### src/rtl/vec_mac_ctrl.sv
// vec_mac_ctrl: sequencer feeding one signed 8x8 MAC from a pair of
// synchronous-read operand buffers, then latching the dot product.
// Optional build macro VEC_MAC_TIMEOUT_EN adds a watchdog on the MAC's
// result valid (err_o); without it err_o is a constant 0.
module vec_mac_ctrl #(
  parameter int VEC_LEN = 8,
  parameter int ADDR_W  = 3,
  parameter int DATA_W  = 8,
  parameter int ACC_W   = 32,
  parameter int TIMEOUT = 16
) (
  input  logic                     clk_i,
  input  logic                     rst_i,
  input  logic                     start_i,
  input  logic [ADDR_W:0]          len_i,
  output logic                     busy_o,
  output logic                     done_o,
  output logic signed [ACC_W-1:0]  result_o,
  output logic                     rd_en_o,
  output logic [ADDR_W-1:0]        rd_addr_o,
  input  logic signed [DATA_W-1:0] rd_input_i,
  input  logic signed [DATA_W-1:0] rd_weight_i,
  output logic                     dsp_enable_o,
  output logic                     dsp_valid_o,
  output logic signed [DATA_W-1:0] dsp_input_o,
  output logic signed [DATA_W-1:0] dsp_weight_o,
  input  logic                     mac_valid_i,
  input  logic signed [ACC_W-1:0]  mac_result_i,
  output logic                     err_o
);

  typedef enum logic [2:0] {
    S_IDLE,
    S_FETCH,
    S_DRAIN,
    S_WAIT,
    S_DONE
  } state_t;

  localparam logic [ADDR_W:0] MAX_LEN = (ADDR_W+1)'(VEC_LEN);

  state_t              state_q;
  state_t              state_nxt;
  logic                accept;
  logic                last_hit;
  logic                tmo_hit;
  logic [ADDR_W-1:0]   last_addr_q;
  logic                rd_vld_p0;
  logic                rd_last_p0;

  // Saturate the requested length to the buffer depth and return the last
  // address to read; only meaningful for a non-zero length.
  function automatic logic [ADDR_W-1:0] sat_last_addr(input logic [ADDR_W:0] len);
    if (len >= MAX_LEN) begin
      return ADDR_W'(VEC_LEN - 1);
    end
    return ADDR_W'(len - (ADDR_W+1)'(1));
  endfunction

  assign last_hit = (rd_addr_o == last_addr_q);

  // State register.
  always_ff @(posedge clk_i) begin
    if (rst_i) begin
      state_q <= S_IDLE;
    end else begin
      state_q <= state_nxt;
    end
  end

  // Next-state logic; start_i is only looked at while idle.
  always_comb begin
    state_nxt = state_q;
    accept    = 1'b0;
    unique case (state_q)
      S_IDLE: begin
        if (start_i) begin
          accept    = 1'b1;
          state_nxt = (len_i == '0) ? S_DONE : S_FETCH;
        end
      end
      S_FETCH: begin
        if (last_hit) begin
          state_nxt = S_DRAIN;
        end
      end
      S_DRAIN: state_nxt = S_WAIT;
      S_WAIT: begin
        if (mac_valid_i || tmo_hit) begin
          state_nxt = S_DONE;
        end
      end
      S_DONE:  state_nxt = S_IDLE;
      default: state_nxt = S_IDLE;
    endcase
  end

  // Registered control outputs: read sequencing, busy/done and the result.
  // The result changes on the MAC-valid edge; done_o follows one cycle later.
  always_ff @(posedge clk_i) begin
    if (rst_i) begin
      busy_o      <= 1'b0;
      done_o      <= 1'b0;
      rd_en_o     <= 1'b0;
      rd_addr_o   <= '0;
      last_addr_q <= '0;
      result_o    <= '0;
    end else begin
      busy_o    <= (state_nxt != S_IDLE) || (state_q == S_DONE);
      done_o    <= (state_q == S_DONE);
      rd_en_o   <= (state_nxt == S_FETCH);
      rd_addr_o <= ((state_q == S_FETCH) && (state_nxt == S_FETCH)) ?
                   rd_addr_o + ADDR_W'(1) : '0;
      if (accept) begin
        last_addr_q <= sat_last_addr(len_i);
      end
      if (accept && (len_i == '0)) begin
        result_o <= '0;
      end else if ((state_q == S_WAIT) && mac_valid_i) begin
        result_o <= mac_result_i;
      end else if (tmo_hit) begin
        result_o <= '0;
      end
    end
  end

  // Operand pipeline: buffer data arrives one cycle after the read and is
  // registered onto the MAC port; outside valid cycles the port reads zero.
  always_ff @(posedge clk_i) begin
    if (rst_i) begin
      rd_vld_p0    <= 1'b0;
      rd_last_p0   <= 1'b0;
      dsp_enable_o <= 1'b0;
      dsp_valid_o  <= 1'b0;
      dsp_input_o  <= '0;
      dsp_weight_o <= '0;
    end else begin
      // p0: buffer data valid on rd_input_i/rd_weight_i
      rd_vld_p0    <= rd_en_o;
      rd_last_p0   <= rd_en_o && last_hit;
      // p1: element presented to the MAC
      dsp_enable_o <= rd_vld_p0;
      dsp_valid_o  <= rd_last_p0;
      dsp_input_o  <= rd_vld_p0 ? rd_input_i  : '0;
      dsp_weight_o <= rd_vld_p0 ? rd_weight_i : '0;
    end
  end

`ifdef VEC_MAC_TIMEOUT_EN
  // Counter runs only in WAIT; it stops at TIMEOUT-1 on expiry so the DONE
  // cycle can tell a timeout from a normal completion. Needs TIMEOUT >= 2.
  localparam int CNT_W = (TIMEOUT > 2) ? $clog2(TIMEOUT) : 1;
  localparam logic [CNT_W-1:0] TMO_LAST = CNT_W'(TIMEOUT - 2);
  localparam logic [CNT_W-1:0] TMO_FLAG = CNT_W'(TIMEOUT - 1);

  logic [CNT_W-1:0] tmo_cnt_q;

  assign tmo_hit = (state_q == S_WAIT) && !mac_valid_i && (tmo_cnt_q == TMO_LAST);

  // Watchdog counter and sticky error flag, cleared by the next accepted start.
  always_ff @(posedge clk_i) begin
    if (rst_i) begin
      tmo_cnt_q <= '0;
      err_o     <= 1'b0;
    end else begin
      if (accept) begin
        tmo_cnt_q <= '0;
      end else if ((state_q == S_WAIT) && !mac_valid_i) begin
        tmo_cnt_q <= tmo_cnt_q + CNT_W'(1);
      end
      if (accept) begin
        err_o <= 1'b0;
      end else if ((state_q == S_DONE) && (tmo_cnt_q == TMO_FLAG)) begin
        err_o <= 1'b1;
      end
    end
  end
`else
  assign tmo_hit = 1'b0;
  // Without the watchdog TIMEOUT has no effect; this compare is always false.
  assign err_o   = (TIMEOUT < 0);
`endif

endmodule

### config.mk
export PLATFORM = ihp-sg13g2
export DESIGN_NAME = vec_mac_ctrl
export DESIGN_NICKNAME = d
export VERILOG_FILES = /design/src/rtl/vec_mac_ctrl.sv
export SDC_FILE = /design/constraint.sdc
export NUM_CORES = 1
export LEC_CHECK = 0
export BUFFER_PORTS_ARGS = -buffer_cell sg13g2_buf_2
export CAP_MARGIN = 20
export CORE_ASPECT_RATIO = 2
export CORE_MARGIN = 20
export CORE_UTILIZATION = 40
export CTS_BUF_LIST = sg13g2_buf_4 sg13g2_buf_8
export CTS_CLUSTER_DIAMETER = 120
export DETAILED_ROUTE_END_ITERATION = 10
export PLACE_DENSITY = 0.74
export SYNTH_ARGS = -nofsm -noshare
export SYNTH_HDL_FRONTEND = slang
export SYNTH_SLANG_ARGS = --single-unit
### constraint.sdc
create_clock -name clk_i -period 1.7 [get_ports clk_i]
set_clock_uncertainty 0.2 [all_clocks]
set_input_delay 0.51 -clock clk_i [delete_from_list [all_inputs] [get_ports clk_i]]
set_output_delay 0.51 -clock clk_i [all_outputs]
set_load 0.005 [all_outputs]
==> impl_metrics.toml, run 1 <==
[floorplan]
dieArea_um2 = 22800
die_w_um = 117
core_um2 = 11600
placementRows = 40
die_h_um = 194
top_level_ports = 113
tap-cell-count = 0
start_util = 0.411

[cells_and_area]
nNetsFinal = 506
regArea_um2 = 3140
fill_cells = 659
multiInputGateArea_um2 = 1440
syn_to_final_growth_pct = 39.8
n_antenna_cell = 0
drive_gt1_frac = 0.306

[synthesis]
yosys_register_bits = 64
synth_cell_types = 27
syn_area_um2 = 4770
yosysWarnings = 1
syn_avg_cell_area_um2 = 19.1
ys.flop_type = "dfrbpq_1"
synthCells = 250
yosysSeqAreaShare = 0.657

[place]
gp_congestion = 0.532
portBuffers = 111
hpwl_um = 8610

[grt]
antenna_found_initial = 0
grt_pass1_vias = 2157
grt_pass1_wl_um = 15100
grt_use_total = 0.0640
grt_max_degree = 17
grt-ovfl-total = 0

[setup_path]
required_ns = 1.59
crit_arrival_ns = 1.29
criticalPathCategory = "in2reg"
critPathLaunchType = "input port"
end_kind = "register"
crit_path_max_fanout = 8

[cts]
cts_hold_buf = 0
clkTransAtPathRegs_ns = 0.03
clock_latency_ns = 0.22
root_buffer = "buf_8"
cts_tree = "done"
clock-sinks = 64
post_cts_resized = 0
cts_buffers = 17
postCtsSetupRepairBufs = 0
h-tree-depth = 4
cts_buffer_depth = 2

[timing]
setup_viol = 0
drv_slew = 0
fanout_violations = 1
max_freq_mhz = 715
worstMarginPinSlew_ns = 0.215
slew_headroom = 0.914
hold_viol = 0
layout_min_cycle_time_ns = 1.40
rsz0062_at_grt = "no"
timing.final.crit_share = 0.823
fin_setup_tns_ns = 0

[detailed_routing]
antenna_left = 0
metal3_length_um = 3330
avgViaCountPerCell = 4.66
routed_wl_um = 10200
metal4WireLength_um = 284
wl_metal2_um = 6630
drc = 0
drtIter0Drc = 83
vias = 2087
wl_per_cell_um = 22.9
firstDrtPassIters = 4

[outcome]
violations = "max-fanout violations"
outcome = "finished with violations"

[min_path]
min-delay-path-class = "reg2reg"

[power_and_ir_drop]
ir_worst_vdd_mv = 5.32
leakagePower_nw = 341
p_per_area_nw_per_um2 = 545
total_power_mw = 3.64

[job]
drv_cap = 0
-- path summary, 6_finish.rpt --
check	start	to	slack (ns)	cells past startpoint
hold reg to reg	rd_last_p0	dsp_valid_o	0.06	1
hold / removal	rd_last_p0	dsp_valid_o	0.06	1
setup / recovery	mac_valid_i	result_o[0]	0.30	6
setup reg to reg	state_q[1]	result_o[0]	0.38	5
-- layout make-up --
| type | count | share of cell area |
|---|---|---|
| flip-flops and latches | 64 | 0.470 |
| multi-input cells | 165 | 0.216 |
| repair buffers | 131 | 0.179 |
| clock buffers | 17 | 0.0601 |
| tie cells | 65 | 0.0707 |
| inverters | 6 | 0.00489 |
-- sequential cells by signal, summed over array words and instances (netlist names) --
name,flops
busy_o,1
done_o,1
dsp_enable_o,1
dsp_input_o,8
dsp_valid_o,1
dsp_weight_o,8
last_addr_q,3
rd_addr_o,3
rd_en_o,1
rd_last_p0,1
rd_vld_p0,1
result_o,32
state_q,3
-- power by group --
group | total (mW) | switching, mW | internal (mW)
logic | 0.304 | 0.157 | 0.147
registers | 2.21 | 0.0321 | 2.18
clock network | 1.13 | 0.401 | 0.725
total | 3.64 | 0.590 | 3.05
-- synthesized netlist by cell type, types with 2 or more instances --
library cell  count  area share
and2_1           19       0.036
a22oi_1           2      0.0045
nor2b_1           6       0.011
nor3_1            5      0.0095
o21ai_1           3      0.0057
xor2_1            2      0.0061
a21oi_2           2      0.0061
nand2_1          70        0.11
xnor2_1           5       0.015
dfrbpq_1         64        0.66
a21oi_1          32       0.061
buf_1             6      0.0091
inv_1             6      0.0068
buf_8             3       0.015
nand3_1           3      0.0057
buf_2             4      0.0076
nor2_1            8       0.012
-- cells by family (layout without fill, tap and decap cells) --
group | Yosys count | count (layout) | synth area share
AO/OA/AOI/OAI | 40 | 40 | 0.0798
XOR/XNOR | 7 | 7 | 0.0213
buffers and inverters | 19 | 154 | 0.0384
flip-flops | 64 | 64 | 0.657
other | 2 | 65 | 0.00304
AND/OR/NAND/NOR | 118 | 118 | 0.200
-- worst max-delay path, cell delays in order --
cell     delay (ns)
buf_2          0.05
and2_1         0.12
and2_1         0.21
buf_1          0.20
nand2_1        0.10
a21oi_1        0.10
-- layout by cell type, fill, tap and decap left out, types with 2 or more instances in the layout --
master    synthesis  routed
nor2b_1           6       6
nor2_1            8       8
tiehi             1      64
xor2_1            2       2
o21ai_1           3       3
nor3_1            5       5
and2_1           19      19
dfrbpq_1         64      64
buf_8             3      19
xnor2_1           5       5
nand2_1          70      70
buf_1             6      16
inv_1             6       6
a21oi_1          32      32
buf_2             4     112
a21oi_2           2       2
a22oi_1           2       2
nand3_1           3       3
-- metal layers --
metal,share of wire,track usage,vias up
Metal1,-,-,1194
Metal2,0.65,0.191,860
Metal3,0.32,0.0748,33
Metal4,0.028,0.00510,0
Metal5,0,0,-
-- through the flow --
| stage | setup WS, ns | std cells | cell area (µm²) | utilization | hold slack (ns) |
|---|---|---|---|---|---|
| after floorplan | 0.271 | 313 | 5230 | - | 0.0464 |
| after global placement | 0.112 | 431 | 6270 | 0.540 | 0.0485 |
| after detailed placement | 0.0657 | 431 | 6270 | 0.540 | 0.0478 |
| after CTS | 0.299 | 448 | 6670 | 0.575 | 0.0597 |
| after global routing | 0.231 | 448 | 6670 | 0.575 | 0.0680 |
| final | 0.301 | 448 | 6670 | 0.575 | 0.0569 |
No activity file was read; power rests on OpenSTA's default activity.
==> run 2: changes to the inputs <==
Settings changed: ABC_AREA from default to 1, PLACE_DENSITY 0.74 to 0.73.
Clock period 1.7 ns to 1.3 ns, I/O delays scaled along.
==> run 2 against run 1 <==
The flow still finishes with violations (max-fanout violations). Power up 37%. Setup slack worse by 0.16 ns. Combinational power up 81%. Sequential cell count unchanged. Count of clock-buffer cells in the layout unchanged. Sequential power up 34%. Register-to-register slack worse by 0.20 ns. Non-clock buffer count up 16. Clock power up 29%. Via count up 3.3%. Critical path type is now reg2out.
==> impl_metrics.toml, run 2 <==
[outcome]
outcome = "finished with violations"
violations = "max-fanout violations"

[timing]
layout_min_cycle_time_ns = 1.16
setup_viol = 0
fanout_violations = 1
drv_slew = 0
setup_slack_ns = 0.142
whs_ns = 0.0569
worstMarginPinSlew_ns = 0.155
timing.final.crit_share = 0.891
hold_viol = 0
rsz0062_at_grt = "no"
slew_headroom = 0.938
fin_setup_tns_ns = 0
max_freq_mhz = 863

[place]
place_ws_ns = -0.0241
hpwl_um = 9090
placed_cell_area_um2 = 6730
gp_congestion = 0.554
placed_cells = 453
portBuffers = 111

[setup_path]
crit_buf_inv = 1
slowest_stage = "dfrbpq_1"
rrSetupSlack_ns = 0.18
crit_path_max_fanout = 4
path_cells = "buf_2"
reg2reg_from = "state_q[1]"
path_delay_family = "flip-flops"
reg2reg_to = "result_o[19]"
crit_arrival_ns = 0.57
required_ns = 0.71
reg2reg_depth = 8
critPathLaunchType = "register"
criticalPathCategory = "reg2out"
critPathMaxStageDelay_ns = 0.23
end_kind = "output pin"

[cells_and_area]
syn_to_final_growth_pct = 42.5
layout_common_cells = "buf_2, nand2_1, dfrbpq_1, tiehi, a21oi_2"
final_common_cell = "buf_2"
n_antenna_cell = 0
fin_area_um2 = 7130
drive_gt1_frac = 0.400
fill_cells = 680
nNetsFinal = 528
top_regs = "result_o x32, dsp_input_o x8, dsp_weight_o x8"
fin_cells = 470
largest-register = "result_o"
largest_reg_flops = 32

[grt]
grt_pass1_vias = 2242
grt-ovfl-total = 0
antenna_found_initial = 0
grt_use_total = 0.0665
grt_max_degree = 17
grt_pass1_wl_um = 16000

[floorplan]
start_util = 0.410
top_level_ports = 113
die_h_um = 198
die_w_um = 119
core_um2 = 12200
tap-cell-count = 0
placementRows = 41
dieArea_um2 = 23600

[min_path]
hold-path-endpoint = "dsp_valid_o"
whs_path_depth = 1
holdCritStartpoint = "rd_last_p0"
min-delay-path-class = "reg2reg"

[cts]
postCtsSetupRepairBufs = 0
clock-sinks = 64
cts_tree = "done"
clkTransAtPathRegs_ns = 0.03
post_cts_resized = 0
clock_latency_ns = 0.22
h-tree-depth = 4
root_buffer = "buf_8"
cts_hold_buf = 0
cts_buffers = 17
cts_buffer_depth = 2

[power_and_ir_drop]
leakagePower_nw = 359
p_per_area_nw_per_um2 = 698
ir_worst_vdd_mv = 6.24

[synthesis]
synthCells = 254
yosysSeqAreaShare = 0.626
syn_area_um2 = 5010
yosysWarnings = 1
synth_most_common_cell = "nand2_1"
yosys-top-cells-count = "nand2_1, dfrbpq_1, a21oi_2"
synth_area_leaders = "dfrbpq_1, nand2_1, a21oi_2"
synth_cell_types = 23
yosysTopAreaCellShare = 0.626
yosys_register_bits = 64
synth_area_leader_cell = "dfrbpq_1"
ys.flop_type = "dfrbpq_1"
syn_avg_cell_area_um2 = 19.7

[detailed_routing]
wl_per_cell_um = 23.0
metal3_length_um = 4180
drtIter0Drc = 103
antenna_left = 0
firstDrtPassIters = 4
drc = 0
vias = 2155
avgViaCountPerCell = 4.59
wl_metal2_um = 6560
metal4WireLength_um = 52
routed_wl_um = 10800

[job]
drv_cap = 0
-- run 2: cell types whose count changed after synthesis, sizes merged, moves of 3 or more --
cell	change
nor2b	+14
and2	-19
nand3	+6
nor2	+3
inv	+4
nand2	+5
-- run 2: routing by layer --
metal,GRT usage,part of all wire
Metal3,0.0890,0.39
Metal5,0,0
Metal4,0,0.0048
Metal2,0.190,0.61
-- run 2: logic make-up (layout without fill, tap and decap cells) --
group,count (synthesis),count (layout),synth area share
and+or+nand+nor,122,122,0.199
buffers and inverters,21,174,0.0515
xor gates and xnor gates,6,6,0.0174
other,2,65,0.00290
AOI/OAI and AO/OA,39,39,0.103
DFF,64,64,0.626
-- run 2: area by class of cell --
cell class,count,area [µm²],area share
clock buffers,17,401,0.0562
inverters,10,74.4,0.0104
multi-input cells,167,1600,0.224
flip-flops and latches,64,3140,0.439
tie cells,65,472,0.0661
repair buffers,147,1450,0.204
-- run 2: power breakdown --
| part | switching (mW) | internal (mW) |
|---|---|---|
| Clock | 0.515 | 0.947 |
| Sequential | 0.0685 | 2.90 |
| Combinational | 0.277 | 0.274 |
-- run 2: how the worst max path moves through the flow --
stage,endpoint,cells past startpoint,from,slack (ns)
final,rd_addr_o[2],1,rd_addr_o[2],0.14
after global routing,busy_o,6,rd_addr_o[0],0.07
after CTS,rd_addr_o[2],1,rd_addr_o[2],0.12
after detailed placement,result_o[24],9,len_i[0],-0.02
after global placement,result_o[24],9,len_i[0],-0.003
after floorplan,result_o[18],7,len_i[0],0.07
-- run 2: metrics by stage --
| stage | util | power, mW |
|---|---|---|
| final | 0.585 | 4.98 |
| after floorplan | - | 3.28 |
| after detailed placement | 0.552 | 3.54 |
| after global routing | 0.585 | 5.15 |
| after CTS | 0.585 | 5.02 |
| after global placement | 0.552 | 3.53 |
==> run 3: changes to the inputs <==
Settings changed: CTS_CLUSTER_DIAMETER 120 to default, PLACE_DENSITY 0.73 to 0.71.
==> run 3 against run 2 <==
Sequential cell count unchanged. Highest routed layer unchanged. Power shrank 0.15%. Setup slack worse by 0.011 ns. Via count shrank 0.70%. Die area is the same. Hold slack better by 0.0069 ns. Sequential power is essentially flat. Register-to-register slack got worse by 0.05 ns. Routed wire length decreased by 0.58%. Global-route usage shrank 0.053 points. Final cell count rose by 1.5%. Design area is 0.56% lower. The run still ends with max-fanout violations unresolved.
==> impl_metrics.toml, run 3 (synthesis gave the netlist of run 2 again) <==
[setup_path]
critPathLaunchType = "register"
crit_arrival_ns = 1.07
end_kind = "register"
cp-startpoint = "state_q[1]"
criticalPathCategory = "reg2reg"
reg2reg_from = "state_q[1]"
required_ns = 1.20
crit_path_max_fanout = 7

[cells_and_area]
nNetsFinal = 535
top_regs = "result_o x32, dsp_input_o x8, dsp_weight_o x8"
fill_cells = 671
drive_gt1_frac = 0.388
layout_common_cells = "buf_2, nand2_1, dfrbpq_1, tiehi, buf_1"
largest-register = "result_o"
n_antenna_cell = 0
syn_to_final_growth_pct = 41.7
largest_reg_flops = 32
final_common_cell = "buf_2"

[floorplan]
core_um2 = 12200
die_h_um = 198
top_level_ports = 113
placementRows = 41
dieArea_um2 = 23600
die_w_um = 119
start_util = 0.410
tap-cell-count = 0

[timing]
setup_slack_ns = 0.131
fanout_violations = 1
max_freq_mhz = 855
setup_viol = 0
worstMarginPinSlew_ns = 0.157
layout_min_cycle_time_ns = 1.17
drv_slew = 0
timing.final.crit_share = 0.899
fin_setup_tns_ns = 0
rsz0062_at_grt = "no"
slew_headroom = 0.937
hold_viol = 0

[cts]
clock_latency_ns = 0.22
clkTransAtPathRegs_ns = 0.03
post_cts_resized = 0
cts_hold_buf = 0
cts_buffers = 17
cts_tree = "done"
clock-sinks = 64
cts_buffer_depth = 2
h-tree-depth = 4
postCtsSetupRepairBufs = 0
root_buffer = "buf_8"

[detailed_routing]
drc = 0
routed_wl_um = 10700
vias = 2140
drtIter0Drc = 80
avgViaCountPerCell = 4.49
wl_per_cell_um = 22.5
firstDrtPassIters = 4
antenna_left = 0

[place]
gp_congestion = 0.560
hpwl_um = 9010
portBuffers = 111
place_ws_ns = -0.0967

[power_and_ir_drop]
power.internal_mw = 4.11
swShare = 0.173
ir_worst_vdd_mv = 12.9
seq_power_share = 0.596
pwr-share-comb = 0.108
leakagePower_nw = 360
clkPwrFrac = 0.296
p_per_area_nw_per_um2 = 701
p_switching_uw = 862

[outcome]
outcome = "finished with violations"
violations = "max-fanout violations"

[grt]
grt_use_total = 0.0660
grt_max_degree = 17
antenna_found_initial = 0
grt_pass1_wl_um = 16000
grt-ovfl-total = 0
grt_pass1_vias = 2340

[min_path]
min-delay-path-class = "reg2reg"
holdCritStartpoint = "rd_last_p0"

[job]
drv_cap = 0
[run 3: critical path, stage by stage (launching register included)]
cell	delay, ns
dfrbpq_1	0.21
inv_4	0.04
nand2_2	0.07
nor2_2	0.07
nand3_1	0.13
nand2_2	0.14
buf_4	0.16
a21oi_2	0.04
[run 3: final timing paths]
check,slack [ns],cells past startpoint,endpoint
hold / removal,0.06,1,dsp_valid_o
hold reg to reg,0.06,1,dsp_valid_o
setup reg to reg,0.13,7,result_o[24]
setup / recovery,0.13,7,result_o[24]
[run 3: power groups by stage]
stage          Combinational, mW  Clock, mW  Sequential, mW
2_1_floorplan              0.296          0            2.98
4_1_cts                    0.546       1.51            2.97
3_5_place_dp               0.542          0            2.99
5_1_grt                    0.606       1.59            2.98
6_report                   0.539       1.47            2.97
3_3_place_gp               0.534          0            2.99
[run 3: per-stage QoR]
| step | instance area, µm² | total power [mW] | std cells | utilization | hold WS (ns) |
|---|---|---|---|---|---|
| 4_1_cts | 7090 | 5.02 | 477 | 0.581 | 0.0656 |
| 2_1_floorplan | 5460 | 3.28 | 317 | - | 0.0432 |
| 6_report | 7090 | 4.97 | 477 | 0.581 | 0.0638 |
| 3_3_place_gp | 6690 | 3.52 | 460 | 0.549 | 0.0518 |
| 5_1_grt | 7090 | 5.17 | 477 | 0.581 | 0.0745 |
| 3_5_place_dp | 6690 | 3.53 | 460 | 0.549 | 0.0571 |
[run 3: area by class of cell]
type / instances / area (µm²) / share of cell area
clock buffers: 17 / 401 / 0.0565
inverters: 10 / 74.4 / 0.0105
multi-input cells: 167 / 1600 / 0.225
flip-flops and latches: 64 / 3140 / 0.442
tie cells: 65 / 472 / 0.0665
repair buffers: 154 / 1410 / 0.199
[run 3: metal layers]
metal | routed length (µm) | global-route usage | up-vias
Metal3 | 4150 | 0.0912 | 24
Metal5 | 0 | 0 | -
Metal2 | 6410 | 0.185 | 864
Metal1 | - | - | 1252
Metal4 | 174 | 0 | 0
